==> src/rtl/audio_delta_sigma_dac_if.sv <==
// audio_delta_sigma_dac_if: valid/ready stream carrying one stereo PCM sample pair per transfer
interface audio_delta_sigma_dac_if #(parameter int DATA_WIDTH = 16);
    logic                  s_valid;
    logic                  s_ready;
    logic [DATA_WIDTH-1:0] s_data_l;
    logic [DATA_WIDTH-1:0] s_data_r;
    modport master (output s_valid, s_data_l, s_data_r, input s_ready);
    modport slave (input s_valid, s_data_l, s_data_r, output s_ready);
endinterface

==> src/rtl/audio_delta_sigma_dac.sv <==
// audio_delta_sigma_dac: FIFO-buffered stereo first-order delta-sigma DAC, one pair released per sample tick.
// Define DAC_DITHER_EN to add +/-1 LSB LFSR dither (clamped) to each modulator input.
module audio_delta_sigma_dac #(
    parameter int DATA_WIDTH = 16,
    parameter int SAMPLE_DIV = 256,
    parameter int FIFO_DEPTH = 4
) (
    input  logic                          clk,
    input  logic                          reset,
    audio_delta_sigma_dac_if.slave        s,
    output logic                          audio_l,
    output logic                          audio_r,
    output logic                          underrun,
    output logic [$clog2(FIFO_DEPTH):0]   fifo_level
);
    localparam int W  = DATA_WIDTH;
    localparam int AW = $clog2(FIFO_DEPTH);
    localparam int CW = $clog2(SAMPLE_DIV);

    logic [CW-1:0]  cnt_q, cnt_d;
    logic [AW:0]    level_q, level_d;
    logic [AW-1:0]  wr_q, wr_d, rd_q, rd_d;
    logic [2*W-1:0] mem_q [FIFO_DEPTH];
    logic [2*W-1:0] mem_d [FIFO_DEPTH];
    logic           ready_q, ready_d;
    logic [W-1:0]   cur_l_q, cur_l_d, cur_r_q, cur_r_d;
    logic [W-1:0]   acc_l_q, acc_l_d, acc_r_q, acc_r_d;
    logic           audio_l_q, audio_l_d, audio_r_q, audio_r_d;
    logic           tick, push, pop;
    logic [W-1:0]   u_l, u_r;
    logic [W:0]     sum_l, sum_r;

`ifdef DAC_DITHER_EN
    logic [15:0] lfsr_q, lfsr_d;

    function automatic logic [W-1:0] dither(input logic [W-1:0] u, input logic up, input logic dn);
        return (up && !dn && !(&u)) ? u + W'(1) : (dn && !up && |u) ? u - W'(1) : u;
    endfunction
`endif

    always_comb begin
        tick = cnt_q == CW'(SAMPLE_DIV - 1);
        push = s.s_valid && ready_q;
        pop = tick && level_q != '0;
        cnt_d = tick ? '0 : cnt_q + CW'(1);
        wr_d = push ? wr_q + AW'(1) : wr_q;
        rd_d = pop ? rd_q + AW'(1) : rd_q;
        level_d = level_q + (AW+1)'(push) - (AW+1)'(pop);
        // ready tracks the post-edge level, so a pop cannot reopen a full FIFO in the same cycle
        ready_d = level_d < (AW+1)'(FIFO_DEPTH);
        mem_d = mem_q;
        mem_d[wr_q] = push ? {s.s_data_l, s.s_data_r} : mem_q[wr_q];
        {cur_l_d, cur_r_d} = pop ? mem_q[rd_q] : {cur_l_q, cur_r_q};
        u_l = {~cur_l_q[W-1], cur_l_q[W-2:0]};
        u_r = {~cur_r_q[W-1], cur_r_q[W-2:0]};
`ifdef DAC_DITHER_EN
        lfsr_d = {lfsr_q[14:0], lfsr_q[15] ^ lfsr_q[13] ^ lfsr_q[12] ^ lfsr_q[10]};
        u_l = dither(u_l, lfsr_q[0], lfsr_q[1]);
        u_r = dither(u_r, lfsr_q[2], lfsr_q[3]);
`endif
        sum_l = {1'b0, acc_l_q} + {1'b0, u_l};
        sum_r = {1'b0, acc_r_q} + {1'b0, u_r};
        acc_l_d = sum_l[W-1:0];
        acc_r_d = sum_r[W-1:0];
        audio_l_d = sum_l[W];
        audio_r_d = sum_r[W];
    end

    always_ff @(posedge clk or posedge reset) begin
        if (reset) begin
            cnt_q <= '0;
            level_q <= '0;
            wr_q <= '0;
            rd_q <= '0;
            for (int i = 0; i < FIFO_DEPTH; i++) mem_q[i] <= '0;
            ready_q <= 1'b0;
            cur_l_q <= '0;
            cur_r_q <= '0;
            acc_l_q <= '0;
            acc_r_q <= '0;
            audio_l_q <= 1'b0;
            audio_r_q <= 1'b0;
`ifdef DAC_DITHER_EN
            lfsr_q <= 16'hACE1;
`endif
        end else begin
            cnt_q <= cnt_d;
            level_q <= level_d;
            wr_q <= wr_d;
            rd_q <= rd_d;
            mem_q <= mem_d;
            ready_q <= ready_d;
            cur_l_q <= cur_l_d;
            cur_r_q <= cur_r_d;
            acc_l_q <= acc_l_d;
            acc_r_q <= acc_r_d;
            audio_l_q <= audio_l_d;
            audio_r_q <= audio_r_d;
`ifdef DAC_DITHER_EN
            lfsr_q <= lfsr_d;
`endif
        end
    end

    assign s.s_ready = ready_q;
    assign audio_l = audio_l_q;
    assign audio_r = audio_r_q;
    assign underrun = tick && level_q == '0;
    assign fifo_level = level_q;
endmodule

==> src/flat_wrapper.sv <==
// flat-port wrapper written by rule: the top's interface ports become plain ports
module audio_delta_sigma_dac_flat 
#(
    parameter int DATA_WIDTH = 16,
    parameter int SAMPLE_DIV = 256,
    parameter int FIFO_DEPTH = 4
)
  (clk, reset, audio_l, audio_r, underrun, fifo_level, s_s_valid, s_s_data_l, s_s_data_r, s_s_ready);
  audio_delta_sigma_dac_if #(.DATA_WIDTH(DATA_WIDTH)) s_i ();
  input  logic clk;
  input  logic reset;
  output logic audio_l;
  output logic audio_r;
  output logic underrun;
  output logic [$clog2(FIFO_DEPTH):0] fifo_level;
  input wire logic [$bits(s_i.s_valid)-1:0] s_s_valid;
  input wire logic [$bits(s_i.s_data_l)-1:0] s_s_data_l;
  input wire logic [$bits(s_i.s_data_r)-1:0] s_s_data_r;
  output wire logic [$bits(s_i.s_ready)-1:0] s_s_ready;
  assign s_i.s_valid = s_s_valid;
  assign s_i.s_data_l = s_s_data_l;
  assign s_i.s_data_r = s_s_data_r;
  assign s_s_ready = s_i.s_ready;
  audio_delta_sigma_dac #(.DATA_WIDTH(DATA_WIDTH), .SAMPLE_DIV(SAMPLE_DIV), .FIFO_DEPTH(FIFO_DEPTH)) u_core (.clk(clk), .reset(reset), .s(s_i), .audio_l(audio_l), .audio_r(audio_r), .underrun(underrun), .fifo_level(fifo_level));
endmodule
==> config.mk <==
export PLATFORM = ihp-sg13g2
export DESIGN_NAME = audio_delta_sigma_dac_flat
export DESIGN_NICKNAME = d
export VERILOG_FILES = /design/src/rtl/audio_delta_sigma_dac_if.sv /design/src/rtl/audio_delta_sigma_dac.sv /design/src/flat_wrapper.sv
export SDC_FILE = /design/constraint.sdc
export NUM_CORES = 1
export LEC_CHECK = 0
export BUFFER_PORTS_ARGS = -buffer_cell sg13g2_buf_2
export CORE_UTILIZATION = 62
export CTS_BUF_LIST = sg13g2_buf_8
export DETAILED_ROUTE_END_ITERATION = 12
export MAX_ROUTING_LAYER = Metal4
export PLACE_DENSITY = 0.83
export SYNTH_ARGS = -nofsm -noshare
export SYNTH_HDL_FRONTEND = slang
export SYNTH_SLANG_ARGS = --single-unit
==> constraint.sdc <==
create_clock -name clk -period 5.5 [get_ports clk]
set_input_delay 0.55 -clock clk [delete_from_list [all_inputs] [get_ports clk]]
set_output_delay 0.55 -clock clk [all_outputs]
set_load 0.01 [all_outputs]
==> results of run 1 <==
==> worst reg2reg max path, stage by stage, from the launching register on <==
cell      delay, ps
dfrbpq_1        400
buf_1           300
buf_1           300
buf_1           310
buf_1           360
mux4_1          320
and2_1           90
a21oi_1         180
o21ai_1         120
==> Yosys cell counts (6+ instances only) <==
master	count	area [um2]
nor2_1	55	399.2
inv_1	13	70.76
buf_2	8	72.58
o21ai_1	120	1089
a21oi_1	82	743.9
mux4_1	64	2439
mux2_1	31	562.5
xnor2_1	54	783.8
nand2_1	133	965.3
xor2_1	19	275.8
or2_1	8	72.58
and2_1	43	390.1
nor3_1	10	90.72
nand4_1	6	65.32
dfrbpq_1	210	10290
a221oi_1	11	159.7
nand2b_1	7	63.50
a21o_1	6	76.20
nand3_1	19	172.4
buf_1	71	515.3
==> registers in the layout, indices dropped and copies added (netlist names) <==
register and count:
u_core.cur_r_q 16, u_core.audio_l 1, u_core.cur_l_q 16, u_core.audio_r 1
u_core.cnt_q 8, u_core.acc_r_q 16, u_core.wr_q 2, u_core.s.s_ready 1
u_core.mem_q 128, u_core.acc_l_q 16, u_core.fifo_level 3, u_core.rd_q 2
==> routing by layer <==
layer,global-route usage [%],routed length (um)
Metal5,-,0
Metal4,0.1461,891
Metal3,14.84,14180
Metal2,23.62,17190
==> area by class of cell <==
type | count | area (um2)
flip-flops and latches | 210 | 10290
repair buffers | 149 | 1156
fillers | 1328 | 9896
clock inverters | 1 | 18.14
inverters | 13 | 70.76
multi-input cells | 695 | 8675
clock buffers | 33 | 778.4
==> power by group through the flow <==
| stage | combinational (mW) | clock, mW | sequential [mW] |
|---|---|---|---|
| final | 1.31 | 0.817 | 2.95 |
| after global routing | 1.43 | 0.873 | 2.98 |
| after CTS | 1.30 | 0.822 | 2.94 |
| after detailed placement | 1.29 | 0 | 2.96 |
| after global placement | 1.24 | 0 | 2.94 |
| after floorplan | 1.02 | 0 | 2.89 |
==> path summary, 6_finish.rpt <==
check,startpoint,end,slack [ps],cells past startpoint
hold / removal,u_core.cnt_q[3],u_core.cnt_q[3],280,1
max in group asynchronous,reset,u_core.mem_q[33],3510,8
setup / recovery,u_core.wr_q[0],u_core.mem_q[32],3000,8
min in group asynchronous,reset,u_core.cnt_q[1],610,2
hold reg to reg,u_core.cnt_q[3],u_core.cnt_q[3],280,1
setup reg to reg,u_core.wr_q[0],u_core.mem_q[32],3000,8
==> logic make-up after synthesis <==
group | share of synthesized area [%]
simple gates | 12.52
compound gates | 10.95
flops | 52.33
mux | 15.27
buf+inv | 3.544
xor+xnor | 5.390
==> flow_summary.ini, run 1 <==
[power]
p_leak_nw = 760.6
ir_drop_uv = 3459
power_frac_seq_pct = 58.1
intPower_mw = 3.787
p_sw_share_pct = 25.29
power.total_mw = 5.071
pwr_density_cell_mw_per_mm2 = 241.6
power_frac_comb_pct = 25.8
clkPwrFrac_pct = 16.1
p_switching_mw = 1.282

[min_path]
hold_path.class = flop to flop

[cts]
cts_sinks = 210
path_clk_slew_ps = 30
cts_max_level = 2
cts-resized-gates = 0
cts_root_buf = buf_8
cts_tree = built
cts_buffers = 32
clockBufferDepth = 3
cts_setup_buffers = 0
ctsHoldBuffers = 0
clk_latency_ps = 270

[critical_path]
worstSetupStartpointType = flop
worst-setup-path-type = flop to flop
cp_data_required_time_ps = 5630
cp_slowest_stage_delay_ps = 400
end_kind = flop
worst_path_most_repeated_cell = buf_1
cp.arrival_ps = 2630
path_cells = buf_1 > buf_1 > buf_1 > buf_1 > mux4_1 > and2_1 > a21oi_1 > o21ai_1
cpLargestDelayFamily = buffers and inverters
crit_path_max_fanout = 8
path_buf_inv = 4
slowest_stage = dfrbpq_1

[route]
dr.pass1.iters = 5
drcViolationCount = 0
viasPerCell = 7.021
dr.first_iter.drc_count = 372
post_drt_wl_per_cell_um = 29.30
route.vias.total = 7730
ant_nets = 0
drt-total-wl_um = 32260

[timing]
rsz0062_at_grt = false
finalClockSkew_ps = 13.58
max_freq_mhz = 400.3
min_period_ps = 2498
timing.final.crit_share_pct = 45.42
setup_ws_ps = 3002
fin_tns_setup_ps = 0
timing.hold.ws_ps = 282.1
slew_headroom_pct = 84.04
drv_slew = 0
drv_fanout = 0
final-setup-viol-count = 0
worst_slew_pin_slew_ps = 400.2
hold_viol_final = 0

[synthesis]
synth_area_mm2 = 0.01966
synth_fp_nets = 1034
synth_ff_type = dfrbpq_1
yosys_warnings = 1
ys_seq_area_share_pct = 52.33
synth_cell_types = 32
syn_inst = 999
ys_ff_latch = 210
avgSynthCellArea_um2 = 19.68

[floorplan]
ioPinCount = 42
die_h_um = 213.1
rows = 46
start_util_pct = 63.66
die-area_mm2 = 0.04540
core_mm2 = 0.03088
dieWidth_um = 213.1
tapCellCount = 0

[placement]
place_ws_ps = 3050
dp_hpwl_um = 23880
gp_congestion = 0.5917
placed_area_mm2 = 0.02019
io_buffers = 41
placed_cells = 1067

[run_status]
status = completed

[cells_and_area]
instances_no_fill = 1101
final_cell_mix = dfrbpq_1, nand2_1, o21ai_1, buf_1, a21oi_1
antennaDiodeCount = 0
finish.utilization_pct = 67.96
drive_above_1_share_pct = 7.084
final_common_cell = dfrbpq_1
final_cell_area_mm2 = 0.02099
area_growth_pct = 6.747
nNetsFinal = 1136

[job]
max_cap_violations = 0

[grt]
grt_pass1_wl_um = 51620
overflow = 0
grt_pass1_vias = 7914
grt_start_max_net_pins = 9
grt_usage_pct = 13.04
antenna_found_initial = 0
Note: power is estimated with default switching activity, not from simulation.
==> run 2: changes to the inputs <==
--- a/config.mk
+++ b/config.mk
@@ -5,6 +5,7 @@
 export SDC_FILE = /design/constraint.sdc
 export NUM_CORES = 1
 export LEC_CHECK = 0
+export ABC_AREA = 1
 export BUFFER_PORTS_ARGS = -buffer_cell sg13g2_buf_2
 export CORE_UTILIZATION = 62
 export CTS_BUF_LIST = sg13g2_buf_8
==> constraint.sdc (replaced) <==
create_clock -name clk -period 2.53 [get_ports clk]
set_input_delay 0.253 -clock clk [delete_from_list [all_inputs] [get_ports clk]]
set_output_delay 0.253 -clock clk [all_outputs]
set_load 0.01 [all_outputs]
==> flow_summary.ini, run 2 <==
[run_status]
status = completed

[critical_path]
slowest_stage = nand3_1
path_depth = 13
worstSetupStartpointType = flop
cp-startpoint = u_core.cnt_q[0]
cp_slowest_stage_delay_ps = 270
cp_data_required_time_ps = 2680
crit_path_max_fanout = 7
path_cells = nand2_1 > nor2b_1 > nand2_1 > nor2b_1 > nand2_1 > nor2b_2 > nand3_1 > nor2_2 > xor2_1 > nand2_1 > o21ai_1 > xor2_1 > inv_1
r2r_end = u_core.fifo_level[2]
timing.rr.start = u_core.cnt_q[0]
cpLargestDelayFamily = simple AND/OR/NAND/NOR gates
r2r_setup_slack_ps = 650
cp.arrival_ps = 2030
path_buf_inv = 1
worst_path_most_repeated_cell = nand2_1
worst-setup-path-type = flop to flop
end_kind = flop
reg2reg_depth = 13
endpoint = u_core.fifo_level[2]

[timing]
max_freq_mhz = 531.3
slew_headroom_pct = 83.73
hold_viol_final = 0
drv_slew = 0
final-setup-viol-count = 0
rsz0062_at_grt = false
worst_slew_pin_slew_ps = 408.0
drv_fanout = 0
finalClockSkew_ps = 5.670
fin_tns_setup_ps = 0
min_period_ps = 1882
timing.final.crit_share_pct = 74.40

[route]
drt-total-wl_um = 31750
drcViolationCount = 0
route.vias.total = 8804
ant_nets = 0
viasPerCell = 6.316
dr.first_iter.drc_count = 383
post_drt_wl_per_cell_um = 22.78
dr.pass1.iters = 4

[power]
power_frac_seq_pct = 58.9
ir_drop_uv = 6374
p_leak_nw = 723.2
p_sw_share_pct = 27.54
p_switching_mw = 2.908
pwr_density_cell_mw_per_mm2 = 506.1
intPower_mw = 7.650
power.total_mw = 10.56
clkPwrFrac_pct = 16.8
power_frac_comb_pct = 24.3

[grt]
use_metal3_pct = 15.14
grt_start_max_net_pins = 9
grt_pass1_vias = 8853
grt.metal2_usage_pct = 23.25
globalRoutemetal4Util_pct = 0.1394
grt_busiest_layer = Metal2
antenna_found_initial = 0
grt_pass1_wl_um = 52290
grt_usage_pct = 13.05
overflow = 0

[synthesis]
synth_compound_area_share_pct = 17.80
synth-xor-area-share_pct = 3.180
synth_cell_types = 23
synth_area_mm2 = 0.01917
synth_top_cell_area_share_pct = 53.66
avgSynthCellArea_um2 = 15.33
synth_ff_type = dfrbpq_1
yosysMostFrequentCell = dfrbpq_1
synth_mux_area_share_pct = 0.9559
ys_seq_area_share_pct = 53.66
syn_inst = 1251
synth_fp_nets = 1286
ys_ff_latch = 210
synth.top_cells.by_count = dfrbpq_1, a21oi_1, nor2_1
synth_comb_area_leader = simple AND/OR/NAND/NOR gates
yosysTopAreaCell = dfrbpq_1
synthSimpleGateAreaFrac_pct = 18.93
synthTopCellsByArea = dfrbpq_1, a21oi_1, nor2_1
yosys_warnings = 1

[cells_and_area]
largest_register = u_core.mem_q
nNetsFinal = 1429
area_growth_pct = 8.801
largest_register_ffs = 128
fill_cells = 1449
drive_above_1_share_pct = 8.250
final_common_cell = dfrbpq_1
antennaDiodeCount = 0
final_cell_mix = dfrbpq_1, a21oi_1, nor2_1, nand2_1, o21ai_1

[job]
max_cap_violations = 0

[cts]
cts-resized-gates = 0
clockBufferDepth = 3
clk_latency_ps = 270
cts_setup_buffers = 0
path_clk_slew_ps = 30
cts_max_level = 2
cts_sinks = 210
ctsHoldBuffers = 0
cts_root_buf = buf_8
cts_tree = built
cts_buffers = 32

[floorplan]
rows = 46
ioPinCount = 42
die-area_mm2 = 0.04446
die_h_um = 210.9
dieWidth_um = 210.9
start_util_pct = 62.94
tapCellCount = 0
core_mm2 = 0.03046

[placement]
io_buffers = 41
gp_congestion = 0.6003
dp_hpwl_um = 23550

[min_path]
hold_path.class = input port to asynchronous set/reset pin
## run 2: changes by cell type after synthesis, moves of 13 or more
cell	change
xnor2_1	-36
nor2b_1	+13
a21oi_1	+113
a22oi_1	+32
mux2_1	-22
and2_1	-40
nor2_1	+136
o21ai_1	+17
mux4_1	-64
inv_1	+77
nand4_1	+23
nand2_2	+20
## run 2: power by group through the flow
stage	registers (mW)	logic [mW]	clock network, mW
2_1_floorplan	6.14	1.85	0
3_3_place_gp	6.23	2.42	0
3_5_place_dp	6.25	2.52	0
4_1_cts	6.21	2.54	1.79
5_1_grt	6.29	2.91	1.89
6_report	6.22	2.57	1.77
## run 2: area by class of cell
class / count / area (um2) / share of cell area [%]
inverter: 90 / 491.7 / 2.357
clock buffer: 33 / 778.4 / 3.731
timing repair buffer: 186 / 1448 / 6.941
multi-input combinational: 874 / 7836 / 37.57
clock inverter: 1 / 18.14 / 0.08698
sequential: 210 / 10290 / 49.32
## run 2: cells by family after synthesis
family / after synthesis
simple gates: 453
compound gates: 369
flops: 210
buf+inv: 167
xor+xnor: 42
mux: 10
## run 2: stage by stage
stage	util [%]	hold slack [ps]	setup slack (ps)	instances	instance area, um2
5_1_grt	68.48	242.6	395.1	1394	20860
4_1_cts	68.48	247.2	627.2	1394	20860
3_5_place_dp	65.86	261.1	640.4	1360	20060
6_report	68.48	265.6	647.8	1394	20860
3_3_place_gp	65.86	257.5	784.5	1360	20060
2_1_floorplan	-	246.0	264.3	1251	19170
## run 2: worst min-delay path by stage
stage                       endpoint  cells after the start
floorplan            u_core.cnt_q[0]                      1
global placement     u_core.cnt_q[0]                      1
detailed placement   u_core.cnt_q[0]                      1
CTS                 u_core.mem_q[68]                      2
global route        u_core.mem_q[68]                      2
finish              u_core.mem_q[68]                      2
## run 2: worst reg2reg max path: cells and delay by family (launching register included)
family | cells | stage delay [ps]
AOI/OAI and AO/OA | 1 | 60
buffers and inverters | 1 | 40
DFF | 1 | 200
and+or+nand+nor | 9 | 1150
xor gates and xnor gates | 2 | 320
## run 2: routing by layer
| layer | share of wire, % | vias up | wire [um] |
|---|---|---|---|
| Metal1 | - | 4625 | - |
| Metal2 | 53 | 3993 | 16860 |
| Metal3 | 44 | 186 | 13930 |
| Metal4 | 3.0 | 0 | 959 |
| Metal5 | 0 | - | 0 |
